## config.mk

```make
export PLATFORM = asap7
export DESIGN_NAME = run_pattern_gen
export DESIGN_NICKNAME = d
export VERILOG_FILES = /design/src/rtl/fsm_lab_pkg.sv /design/src/rtl/run_model.sv /design/src/rtl/run_pattern_gen.sv
export SDC_FILE = /design/constraint.sdc
export NUM_CORES = 1
export LEC_CHECK = 0
export BUFFER_PORTS_ARGS = -buffer_cell BUFx2_ASAP7_75t_R
export CAP_MARGIN = 20
export CORE_MARGIN = 1.5
export CORE_UTILIZATION = 48
export CORNER = BC
export CTS_BUF_LIST = BUFx16f_ASAP7_75t_R
export CTS_CLUSTER_DIAMETER = 25
export CTS_CLUSTER_SIZE = 10
export DETAILED_ROUTE_END_ITERATION = 10
export GPL_TIMING_DRIVEN = 0
export PLACE_DENSITY = 0.79
export SYNTH_ARGS = -nofsm -noshare
export SYNTH_HDL_FRONTEND = slang
export SYNTH_SLANG_ARGS = --single-unit
```

## constraint.sdc

```tcl
# times in ps, capacitances in fF
create_clock -name clk -period 150 [get_ports clk]
set_input_delay 30 -clock clk [delete_from_list [all_inputs] [get_ports clk]]
set_output_delay 30 -clock clk [all_outputs]
set_load 0.5 [all_outputs]
```

## src/rtl/fsm_lab_pkg.sv

```systemverilog
// Shared definitions for the FSM lab: run-pattern FSM states and run-detector constants.
package fsm_lab_pkg;

  typedef enum logic {
    ST_IDLE = 1'b0,
    ST_RUN  = 1'b1
  } state_t;

  localparam int RUN_CNT_W = 3;
  localparam logic [RUN_CNT_W-1:0] RUN_THRESH = 3'd4;

  // Saturating increment so that long runs never wrap the counter.
  function automatic logic [RUN_CNT_W-1:0] run_len_inc(input logic [RUN_CNT_W-1:0] n);
    return (n >= RUN_THRESH) ? RUN_THRESH : n + 3'd1;
  endfunction

endpackage

```

## src/rtl/run_model.sv

```systemverilog
// Moore model of the four-in-a-row run detector; counts consecutive equal sampled bits.
module run_model
  import fsm_lab_pkg::*;
(
  input  logic clk,
  input  logic Reset,
  input  logic bit_in,
  output logic det
);

  logic [RUN_CNT_W-1:0] run_len;
  logic                 run_bit;

  always_ff @(posedge clk or posedge Reset) begin
    if (Reset) begin
      run_len <= '0;
      run_bit <= 1'b0;
    end else if ((run_len == '0) || (bit_in != run_bit)) begin
      run_len <= 3'd1;
      run_bit <= bit_in;
    end else begin
      run_len <= run_len_inc(run_len);
    end
  end

  assign det = (run_len == RUN_THRESH);

endmodule

```

## src/rtl/run_pattern_gen.sv

```systemverilog
// Serial run-pattern transmitter: emits (bit, length) runs one bit per clock and
// predicts the downstream run detector's output for the same cycle.
module run_pattern_gen
  import fsm_lab_pkg::*;
#(
  parameter int LEN_W = 4
) (
  input  logic             clk,
  input  logic             Reset,
  input  logic             cmd_valid,
  output logic             cmd_ready,
  input  logic             cmd_bit,
  input  logic [LEN_W-1:0] cmd_len,
  output logic             out,
  output logic             out_valid,
  output logic             busy,
  output logic             exp_det
);

  state_t           state, state_nxt;
  logic [LEN_W-1:0] remaining, remaining_nxt;
  logic             out_nxt, out_valid_nxt;
  logic             last;
  logic             load;

  // Ready in the final bit cycle lets a new run follow with no gap bit.
  assign last      = (remaining == LEN_W'(1));
  assign cmd_ready = (state == ST_IDLE) || last;
  assign load      = cmd_valid && cmd_ready && (cmd_len != '0);
  assign busy      = (state == ST_RUN);

  always_comb begin
    state_nxt     = state;
    remaining_nxt = remaining;
    out_nxt       = out;
    out_valid_nxt = out_valid;
    if (load) begin
      state_nxt     = ST_RUN;
      remaining_nxt = cmd_len;
      out_nxt       = cmd_bit;
      out_valid_nxt = 1'b1;
    end else if (state == ST_RUN) begin
      if (last) begin
        state_nxt     = ST_IDLE;
        remaining_nxt = '0;
        out_valid_nxt = 1'b0;
      end else begin
        remaining_nxt = remaining - LEN_W'(1);
      end
    end
  end

  always_ff @(posedge clk or posedge Reset) begin
    if (Reset) begin
      state     <= ST_IDLE;
      remaining <= '0;
      out       <= 1'b0;
      out_valid <= 1'b0;
    end else begin
      state     <= state_nxt;
      remaining <= remaining_nxt;
      out       <= out_nxt;
      out_valid <= out_valid_nxt;
    end
  end

  run_model u_model (
    .clk   (clk),
    .Reset (Reset),
    .bit_in(out),
    .det   (exp_det)
  );

endmodule

```

== Yosys cells after proc, flatten, opt, wreduce, memory -nomap -nowiden ==
Cells that the tools add are included.

* Bits in registers: 11
* Bits in latches: 0
* Memory bits (writable): 0
* ROM bits: 0
* Output and inout bits: 5
* Memories: 0

* Add/sub/neg operators: 2
* $mul: 0
* Div/mod/pow operators: 0
* $lt $le $gt $ge: 1
* Equality and inequality tests: 3
* Shift operators: 0
* Muxes and demuxes: 11
* Bitwise operators: 1
* Reduce and logical (&&, ||, !) cells: 9

{| class="wikitable"
|+ Operator list
! cell !! number
|-
| two-way mux 4 bit || 3
|-
| two-way mux 1 bit || 6
|-
| two-way mux 3 bit || 2
|-
| equality test 4 x 1 -> 1 bit, second input constant || 1
|-
| nonzero test 2 bit || 2
|-
| nonzero test 4 bit || 1
|-
| subtractor 4 x 1 -> 4 bit, second input constant || 1
|-
| adder 3 x 1 -> 3 bit, second input constant || 1
|-
| equality test 3 bit, second input constant || 1
|-
| >= comparator 3 bit, second input constant || 1
|-
| zero test 3 bit || 1
|-
| logical AND 1 bit || 2
|-
| logical OR 1 bit || 2
|-
| AND reduction 2 bit || 1
|-
| inequality test 1 bit || 1
|-
| inverter 1 bit || 1
|}

== Depth between registers and ports, before layout ==
Gate-level depths: netlist of run 1.

* Depth after elaboration: 6
* Mapped depth: 6

== By module ==
Synthesis of run 1 repeated with hierarchy kept, for this count alone.

* Cell total of the unflattened synthesis: 57
* Area total of the unflattened synthesis: 8.777 um^2

{| class="wikitable"
|+ By module, submodules not included
! module !! instances !! cells an instance !! area an instance (um^2) !! seq. area each (um^2)
|-
| run_pattern_gen || 1 || 42 || 6.182 || 2.654
|-
| run_model || 1 || 15 || 2.595 || 1.516
|}

== Worst setup path before layout of run 1 ==
OpenSTA, ideal clock, no wires.

* Kind: register to register
* Start: register remaining[0]
* End: register out_valid
* Library setup time: 15.1 ps
* Arrival time: 149.8 ps
* Data required time: 134.9 ps
* Slack: -14.9 ps
* Cell stages (with the launch flop): 6
* Cells stage by stage: DFFASRHQNx1 INVx2 AND4x2 NAND2x1 OA211x2 AOI21x1

* Longest elaborated chain between the ends: 6
* Elaborated cells between the ends (all ways): 8

{| class="wikitable"
|+ RTL lines
! what !! line !! text
|-
| from (decl) || run_pattern_gen.sv:21 || <nowiki>logic [LEN_W-1:0] remaining, remaining_nxt;</nowiki>
|-
| from (signal assigned) || run_pattern_gen.sv:61 || <nowiki>remaining <= remaining_nxt;</nowiki>
|-
| equality test 4 x 1 -> 1 bit * || run_pattern_gen.sv:27 || <nowiki>assign last = (remaining == LEN_W'(1));</nowiki>
|-
| logical OR 1 bit || run_pattern_gen.sv:28 || <nowiki>assign cmd_ready = (state == ST_IDLE) || last;</nowiki>
|-
| logical AND 1 bit (2 in a row) || run_pattern_gen.sv:29 || <nowiki>assign load = cmd_valid && cmd_ready && (cmd_len != '0);</nowiki>
|-
| nonzero test 2 bit (no source line) || -- ||
|-
| AND reduction 2 bit (no source line) || -- ||
|-
| to (signal assigned) || run_pattern_gen.sv:63 || <nowiki>out_valid <= out_valid_nxt;</nowiki>
|-
| to (decl) || run_pattern_gen.sv:15 || <nowiki>output logic out_valid,</nowiki>
|}

Every way passes the cells marked *; elsewhere a longest branch is shown, timed or not.
A chain may end at the register's enable or synchronous reset.

== Worst setup path in the final report of run 1 ==
* Start: register remaining[0]
* End: output port cmd_ready

* Longest elaborated chain between the ends: 2

{| class="wikitable"
|+ RTL lines
! what !! line !! text
|-
| equality test 4 x 1 -> 1 bit || run_pattern_gen.sv:27 ||
|-
| logical OR 1 bit || run_pattern_gen.sv:28 ||
|-
| to (decl) || run_pattern_gen.sv:11 || <nowiki>output logic cmd_ready,</nowiki>
|}

Every way passes these cells.

==> results.toml, run 1 <==
[layout]
n_antenna_cell = 0
final_cell_mix = "INVx1, DFFASRHQNx1, TIEHIx1, BUFx2, BUFx3"
layout_commonest_cell = "INVx1"
final_nets = 108
fillers = 83
drive_above_1_share_pct = 45.5
area_delta_synth_final_pct = 40.8

[power]
p_total_w = 0.000870
ir_drop_mv = 20.3
p_leak_nw = 7.35
power_density_nw_per_um2 = 66500

[routing]
m3_length_um = 87
m4_length_um = 21
ant_nets = 0
wl_m2_um = 62
wirelength_um = 184
drcViolationCount = 0
drtIter0Drc = 39
avgRoutedWirePerCell_um = 1.43
dr.pass1.iters = 2
vias_per_cell = 5.53
vias = 713

[setup_path]
crit_fanout = 2
crit_required_ps = 120
crit_arrival_ps = 138
crit_path_start_kind = "flop"
criticalPathCategory = "reg2out"
end_kind = "output pin"

[clock_network]
numCtsBuffers = 3
clk_transition_reported_paths_ps = 6
cts_tree = "done"
cts_sinks = 11
cts_root_buffer = "BUFx16f"
htree_levels = 1
cts_max_path_buffers = 2
clock_latency_ps = 27

[placement]
dpl.hpwl_um = 129
gp_congestion = 0.503
place_ws_ps = -21.5
port-buffer-count = 12

[job]
drv_cap = 0

[timing]
fin_crit_sh_pct = 112
hold_viol = 0
period_needed_ps = 168
maxSlewHeadroom_pct = 79.2
finalSetupTns_ps = -82.6
worstMarginPinSlew_ps = 66.4
finalMaxSlewViolations = 0
rsz0062_at_grt = "true"
skew_ps = 0.761
setup_viol = 7
timing.final.ws_setup_ps = -17.9
max_freq_mhz = 5960

[logic_synthesis]
avgSynthCellArea_um2 = 0.139
ys_warn_count = 1
yosys_most_used_dff = "DFFASRHQNx1"
netlist_area_um2 = 9.29
seq_area_frac_synth_pct = 44.9
yosys_register_bits = 11
synthCells = 67
ys_types = 23
async_flop_share_pct = 100

[floorplan]
initial_core_util_pct = 52.4
die_w_um = 7.40
die-area_um2 = 54.7
ios = 13
rows = 15
die_h_um = 7.40
core_area_um2 = 17.7

[outcome]
status = "finished, violations left"
violations = "negative setup slack"

[global_route]
grt_pass1_vias = 695
grt_usage_pct = 4.68
grt_pass1_wl_um = 304
overflow = 0
grt_max_degree = 12

[min_path]
hp-class = "in2async"
[metal layers]
layer / track usage (%) / share of wire [%]
M2: 9.84 / 34
M3: 8.48 / 47
M4: 2.31 / 11
M5: 2.51 / 6.0
M6: 0 / 0
M7: 0 / 0
[path summary, 6_finish.rpt]
check	from	endpoint	slack, ps	depth (start not counted)
max	remaining[0]$_DFFE_PP0P_	cmd_ready	-18	4
min	Reset	out$_DFFE_PP0P_	17	2
max reg2reg	remaining[0]$_DFFE_PP0P_	remaining[3]$_DFFE_PP0P_	-14	6
min reg2reg	out$_DFFE_PP0P_	u_model.run_bit$_DFFE_PP0P_	42	1
max in group asynchronous	Reset	remaining[3]$_DFFE_PP0P_	121	2
min in group clk	cmd_len[0]	remaining[0]$_DFFE_PP0P_	27	2
[stage by stage]
step / std cells / utilization (%) / hold WS (ps) / instance area (µm²)
2_1_floorplan: 77 / - / 29.6 / 9.78
3_3_place_gp: 119 / 65.1 / 39.6 / 11.5
6_report: 129 / 73.8 / 16.8 / 13.1
4_1_cts: 129 / 73.8 / 17.6 / 13.1
5_1_grt: 129 / 73.8 / 18.1 / 13.1
3_5_place_dp: 119 / 65.1 / 40.4 / 11.5
[cell type report]
| type | instances | area, µm² | share of cell area (%) |
|---|---|---|---|
| sequential | 11 | 4.17 | 31.9 |
| clock inverter | 1 | 0.0437 | 0.334 |
| timing repair buffer | 18 | 1.41 | 10.8 |
| clock buffer | 3 | 0.962 | 7.36 |
| tie | 11 | 0.481 | 3.68 |
| inverter | 13 | 0.598 | 4.57 |
| tap | 30 | 0.875 | 6.69 |
| multi-input combinational | 41 | 4.45 | 34.0 |
| buffer | 1 | 0.0875 | 0.669 |
[power breakdown]
part	switching [W]	internal, W	leakage (nW)
Clock	0.0000540	0.000183	0.995
Combinational	0.000165	0.000238	5.07
Sequential	0.0000418	0.000188	1.29
[sequential cells by signal (all words and copies together) (netlist names)]
name             flops
remaining            4
out                  1
busy                 1
u_model.run_len      3
out_valid            1
u_model.run_bit      1
[Yosys cell counts, drive strengths merged (2+ instances only)]
| library cell | n | share of area, % |
|---|---|---|
| OAI21 | 2 | 2.5 |
| NAND2 | 4 | 3.8 |
| AND3 | 4 | 3.8 |
| AO21 | 4 | 3.8 |
| XOR2 | 2 | 3.5 |
| OR2 | 2 | 1.9 |
| OA211 | 6 | 7.5 |
| INV | 13 | 6.4 |
| OR3 | 2 | 1.9 |
| AND2 | 3 | 3.5 |
| OA21 | 5 | 5.5 |
| DFFASRHQN | 11 | 45 |
[cell families (layout without fill, tap and decap cells)]
family	count (synthesis)	count (layout)	synth area share, %
AOI/OAI and AO/OA	19	19	22.1
other	1	11	0.471
xor gates and xnor gates	3	3	5.34
and+or+nand+nor	19	19	19.8
DFF	11	11	44.9
buffers and inverters	14	36	7.38
[critical path, cell delays in order (launching register included)]
cell and delay [ps]:
DFFASRHQNx1 45, INVx2 10, AND4x2 27, OR2x2 16, BUFx3 12
[what timing repair did]
item | in CTS | in global routing
hold buffers | 0 | 0
cloned | 0 | 0
resized for setup | 1 | 0
pin swaps | 0 | 0
setup endpoints to repair | 7 | 7
setup buffers | 6 | 0
Note: power is estimated with default switching activity, not from simulation.
==> run 2: changes to the inputs <==
--- a/config.mk
+++ b/config.mk
@@ -8,14 +8,16 @@
 export BUFFER_PORTS_ARGS = -buffer_cell BUFx2_ASAP7_75t_R
 export CAP_MARGIN = 20
 export CORE_MARGIN = 1.5
-export CORE_UTILIZATION = 48
+export CORE_UTILIZATION = 38
 export CORNER = BC
 export CTS_BUF_LIST = BUFx16f_ASAP7_75t_R
 export CTS_CLUSTER_DIAMETER = 25
 export CTS_CLUSTER_SIZE = 10
 export DETAILED_ROUTE_END_ITERATION = 10
 export GPL_TIMING_DRIVEN = 0
-export PLACE_DENSITY = 0.79
+export PLACE_DENSITY = 0.67
 export SYNTH_ARGS = -nofsm -noshare
 export SYNTH_HDL_FRONTEND = slang
+export SYNTH_HIERARCHICAL = 1
+export SYNTH_MINIMUM_KEEP_SIZE = 0
 export SYNTH_SLANG_ARGS = --single-unit
==> constraint.sdc (replaced) <==
# times in ps, capacitances in fF
create_clock -name clk -period 150 [get_ports clk]
set_input_delay 22.5 -clock clk [delete_from_list [all_inputs] [get_ports clk]]
set_output_delay 22.5 -clock clk [all_outputs]
set_load 0.5 [all_outputs]
==> run 2 against run 1 <==
Against the previous run:
- the flow still finishes with violations (negative setup slack)
- sequential power barely moved
- critical path type is now reg2reg
- largest power group unchanged
- critical path depth rose by 2
- first-iteration DRC count fell by 23%
- critical endpoint is now remaining[3]$_DFFE_PP0P_
- global-route usage fell by 1.2 points
- highest routed layer unchanged
==> results.toml, run 2 <==
[power]
p_leak_nw = 6.51
power_density_nw_per_um2 = 67800
ir_drop_mv = 16.1
p_total_w = 0.000865

[setup_path]
r2r_setup_slack_ps = -9
crit_path_start_kind = "flop"
crit_arrival_ps = 173
reg2reg_from = "remaining[0]$_DFFE_PP0P_"
slowest_stage = "DFFASRHQNx1"
r2r_end = "remaining[3]$_DFFE_PP0P_"
criticalPathCategory = "reg2reg"
crit_required_ps = 164
crit_chain = "BUFx6f -> INVx4 -> AO31x2 -> AND3x4 -> AO32x1 -> AO32x2"
end_kind = "flop"
crit_fanout = 5
worstRegToRegCells = 6
worst_path_largest_cell_delay_ps = 41

[clock_network]
cts_sinks = 11
clock_latency_ps = 28
clk_transition_reported_paths_ps = 7
htree_levels = 1
cts_tree = "done"
cts_root_buffer = "BUFx16f"
post_cts_resized = 0
cts_max_path_buffers = 2
numCtsBuffers = 3

[logic_synthesis]
synth_comb_area_leader = "compound AO/OA/AOI/OAI gates"
yosysTopAreaCell = "DFFASRHQNx1"
ys_warn_count = 33
ys_types = 28
yosys-top-cells-area = "DFFASRHQNx1, AND3x1, INVx1, XNOR2x1, AOI22x1"
synth-xor-area-share_pct = 5.81
synth_most_common_cell = "DFFASRHQNx1"
yosys.area_share.simple_pct = 17.3
synthAdderAreaFrac_pct = 0
synth_top_area_share_pct = 47.5
synth-compound-area-share_pct = 20.9
netlist_area_um2 = 8.78
seq_area_frac_synth_pct = 47.5
async_flop_share_pct = 100
ys_top_cells_by_count = "DFFASRHQNx1, INVx1, AND3x1"
avgSynthCellArea_um2 = 0.154
synthCells = 57
yosys_register_bits = 11
yosys_most_used_dff = "DFFASRHQNx1"

[min_path]
hold_start = "cmd_len[0]"
hp-class = "in2reg"
holdPathStages = 3
holdPathEnd = "remaining[0]$_DFFE_PP0P_"

[floorplan]
die_w_um = 7.81
die_h_um = 7.81
ios = 13
rows = 17
initial_core_util_pct = 40.2
core_area_um2 = 21.8
die-area_um2 = 60.9

[layout]
drive_above_1_share_pct = 42.7
post-route-util_pct = 58.5
final_nets = 98
reg_top3 = "remaining x4, u_model/run_len x3"
final_cell_mix = "BUFx2, DFFASRHQNx1, TIEHIx1"
layout_commonest_cell = "BUFx2"
n_antenna_cell = 0
largest_register = "remaining"
largest_register_ffs = 4
area_delta_synth_final_pct = 45.4

[global_route]
grt_usage_pct = 3.46
grt_pass1_wl_um = 255
grt_max_degree = 8
overflow = 0
grt_pass1_vias = 593

[routing]
drtIter0Drc = 30
ant_nets = 0
vias = 610
wirelength_um = 164
dr.pass1.iters = 2
drcViolationCount = 0
vias_per_cell = 4.96
avgRoutedWirePerCell_um = 1.33

[timing]
skew_ps = 1.44
rsz0062_at_grt = "true"
setup_viol = 6
timing.final.ws_setup_ps = -8.52
max_freq_mhz = 6310
maxSlewHeadroom_pct = 86.6
whs_ps = 10.4
fin_crit_sh_pct = 106
finalSetupTns_ps = -27.8
period_needed_ps = 159
worstMarginPinSlew_ps = 43.0
hold_viol = 0
finalMaxSlewViolations = 0

[placement]
port-buffer-count = 12
dpl.hpwl_um = 119
gp_congestion = 0.475

[outcome]
violations = "negative setup slack"
status = "finished, violations left"

[job]
drv_cap = 0
-- run 2: through the flow --
| stage | std cells | worst slack [ps] | instance area (µm²) |
|---|---|---|---|
| finish | 123 | -8.52 | 12.8 |
| global route | 123 | -11.8 | 12.8 |
| CTS | 122 | -9.46 | 12.7 |
| detailed placement | 112 | -21.7 | 11.1 |
| global placement | 112 | -21.7 | 11.1 |
| floorplan | 66 | -14.9 | 9.27 |
-- run 2: metal layers --
metal  wire (µm)  GRT usage (%)  vias to the layer above
M7             0              0                        -
M6             0              0                        0
M5            12           1.82                        0
M4            16           2.06                       10
M3            73           6.29                       34
M2            60           6.94                      324
M1             -              -                      242
-- run 2: worst max path at each step --
| stage | startpoint | to | slack [ps] | cells past startpoint |
|---|---|---|---|---|
| final | remaining[0]$_DFFE_PP0P_ | remaining[3]$_DFFE_PP0P_ | -9 | 6 |
| after global routing | remaining[0]$_DFFE_PP0P_ | remaining[3]$_DFFE_PP0P_ | -12 | 6 |
| after CTS | remaining[0]$_DFFE_PP0P_ | remaining[3]$_DFFE_PP0P_ | -9 | 6 |
| after detailed placement | remaining[2]$_DFFE_PP0P_ | remaining[3]$_DFFE_PP0P_ | -22 | 5 |
| after global placement | remaining[2]$_DFFE_PP0P_ | remaining[3]$_DFFE_PP0P_ | -22 | 5 |
| after floorplan | remaining[2]$_DFFE_PP0P_ | remaining[3]$_DFFE_PP0P_ | -15 | 5 |
-- run 2: kinds of logic after synthesis --
family | count (synthesis)
other | 2
buffers and inverters | 11
AO/OA/AOI/OAI | 15
flip-flops | 11
AND/OR/NAND/NOR | 15
XOR/XNOR | 3
-- run 2: layout make-up --
type                       instances  area, µm²
buffer                             2      0.219
clock buffer                       3      0.962
clock inverter                     1     0.0583
fill                             124       9.05
inverter                           9      0.437
multi-input combinational         33       3.97
sequential                        11       4.17
tap                               34      0.991
tie                               11      0.481
timing repair buffer              19       1.47
-- run 2: worst max-delay path: cells and delay by family, from the launching register on --
family | cells | cell delay, ps
AO/OA/AOI/OAI | 3 | 58
buffers and inverters | 2 | 21
flip-flops | 1 | 41
AND/OR/NAND/NOR | 1 | 23
-- run 2: power by group --
group	switching, W	internal, W
logic	0.000169	0.000221
registers	0.0000418	0.000191
clock network	0.0000574	0.000184
-- run 2: what timing repair did --
item / 4_1_cts / 5_1_grt
setup endpoints to repair: 6 / 6
setup buffers: 5 / 1
hold buffers: 1 / 0
hold endpoints to repair: 4 / 0
pin swaps: 1 / 4
==> run 3: changes to the inputs <==
--- a/config.mk
+++ b/config.mk
@@ -15,7 +15,7 @@
 export CTS_CLUSTER_SIZE = 10
 export DETAILED_ROUTE_END_ITERATION = 10
 export GPL_TIMING_DRIVEN = 0
-export PLACE_DENSITY = 0.67
+export PLACE_DENSITY = 0.65
 export SYNTH_ARGS = -nofsm -noshare
 export SYNTH_HDL_FRONTEND = slang
 export SYNTH_HIERARCHICAL = 1
==> constraint.sdc (replaced) <==
# times in ps, capacitances in fF
create_clock -name clk -period 190 [get_ports clk]
set_input_delay 28.5 -clock clk [delete_from_list [all_inputs] [get_ports clk]]
set_output_delay 28.5 -clock clk [all_outputs]
set_load 0.5 [all_outputs]
==> run 3 against run 2 <==
Against the previous run:
- the run now ends clean
- clock-buffer cell count is the same
- via count fell by 3.9%
- final area decreased by 5.6%
- clock power down 22%
- power down 26%
- global-route usage rose by 0.19 points
- sequential power shrank 19%
- critical endpoint unchanged
==> results.toml, run 3 (synthesized netlist as in run 2, its figures left out) <==
[layout]
largest_register_ffs = 4
final_cell_mix = "BUFx2, DFFASRHQNx1, TIEHIx1"
finalInstanceArea_um2 = 12.0
multi_input_area_um2 = 3.86
n_antenna_cell = 0
largest_register = "remaining"
layout.area.seq_um2 = 4.17
final_nets = 91
fillers = 125
layout_commonest_cell = "BUFx2"
area_delta_synth_final_pct = 37.2
drive_above_1_share_pct = 36.6
reg_top3 = "remaining x4, u_model/run_len x3"

[routing]
dr.pass1.iters = 2
drtIter0Drc = 36
avgRoutedWirePerCell_um = 1.31
wirelength_um = 152
vias = 586
drcViolationCount = 0
ant_nets = 0
vias_per_cell = 5.05

[placement]
place_area_um2 = 11.0
port-buffer-count = 12
gp_congestion = 0.476
dpl.hpwl_um = 121

[clock_network]
cts_max_path_buffers = 2
cts_sinks = 11
post_cts_resized = 0
cts_tree = "done"
clock_latency_ps = 28
numCtsBuffers = 3
postCtsSetupBuffers = 0
clk_transition_reported_paths_ps = 6
postCtsHoldBufs = 0
cts_root_buffer = "BUFx16f"
htree_levels = 1

[global_route]
grt_pass1_wl_um = 261
grt_pass1_vias = 603
grt_max_degree = 8
overflow = 0
grt_usage_pct = 3.65

[timing]
worstMarginPinSlew_ps = 44.1
rsz0062_at_grt = "false"
period_needed_ps = 178
whs_ps = 6.63
maxSlewHeadroom_pct = 86.2
fin_crit_sh_pct = 93.9
max_freq_mhz = 5600
hold_viol = 0
finalMaxSlewViolations = 0
skew_ps = 1.11
finalSetupTns_ps = 0
setup_viol = 0

[floorplan]
die-area_um2 = 60.9
initial_core_util_pct = 40.2
die_w_um = 7.81
ios = 13
core_area_um2 = 21.8
die_h_um = 7.81
rows = 17

[outcome]
status = "finished, final reports clean"

[setup_path]
crit_arrival_ps = 192
end_kind = "flop"
crit_fanout = 5
criticalPathCategory = "reg2reg"
crit_path_start_kind = "flop"
crit_required_ps = 203

[job]
drv_cap = 0

[power]
clockPowerShare_pct = 29.2
power_density_nw_per_um2 = 53300
combPwrFrac_pct = 41.4
p_sw_share_pct = 31.1
power.switching_w = 0.000199
p_leak_nw = 5.91
power_frac_seq_pct = 29.4
ir_drop_mv = 16.4
internal_power_w = 0.000442

[min_path]
hp-class = "in2async"
## run 3: changes by cell type in the layout (fill, tap and decap cells not counted), sizes merged
cell | previous run | this run
BUF | 24 | 17
## run 3: routing by layer
metal / routed length, µm / up-vias / global-route usage [%]
M1: - / 227 / -
M5: 14 / 0 / 2.87
M3: 69 / 28 / 6.76
M2: 54 / 315 / 6.02
M6: 0 / 0 / 0
M7: 0 / - / 0
M4: 15 / 16 / 2.55
## run 3: layout make-up
class | instances | share of cell area (%)
buffer | 2 | 1.82
tap | 34 | 8.23
sequential | 11 | 34.6
timing repair buffer | 12 | 7.26
inverter | 9 | 3.63
tie | 11 | 4.00
clock buffer | 3 | 7.99
clock inverter | 1 | 0.363
multi-input combinational | 33 | 32.1
## run 3: stage by stage
step	cells	utilization (%)	setup WS [ps]	total power (W)
after floorplan	66	-	20.9	0.000414
after global placement	112	50.6	13.7	0.000452
after detailed placement	112	50.6	13.3	0.000456
after CTS	116	55.2	11.8	0.000645
after global routing	116	55.2	7.21	0.000664
final	116	55.2	11.6	0.000641
## run 3: final timing paths
kind	from	endpoint	slack (ps)	cells after the start
max in group asynchronous	Reset	out$_DFFE_PP0P_	169	2
hold / removal	Reset	u_model/run_len[1]$_DFF_PP0_	7	2
setup / recovery	remaining[2]$_DFFE_PP0P_	remaining[3]$_DFFE_PP0P_	12	5
min in group clk	cmd_len[0]	remaining[0]$_DFFE_PP0P_	17	3
hold reg to reg	out_valid$_DFFE_PP0P_	out_valid$_DFFE_PP0P_	42	1
setup reg to reg	remaining[2]$_DFFE_PP0P_	remaining[3]$_DFFE_PP0P_	12	5
## run 3: power by group through the flow
stage               Clock, W  Combinational (W)  Sequential (W)
finish              0.000187           0.000266        0.000188
global route        0.000193           0.000279        0.000191
CTS                 0.000189           0.000268        0.000189
detailed placement         0           0.000266        0.000190
global placement           0           0.000264        0.000189
floorplan                  0           0.000229        0.000185
## run 3: worst max-delay path, cell delays in order (launching register included)
cell         delay [ps]
DFFASRHQNx1          50
AND2x2               20
AO31x2               22
AND3x2               29
AO32x1               21
AO32x2               21
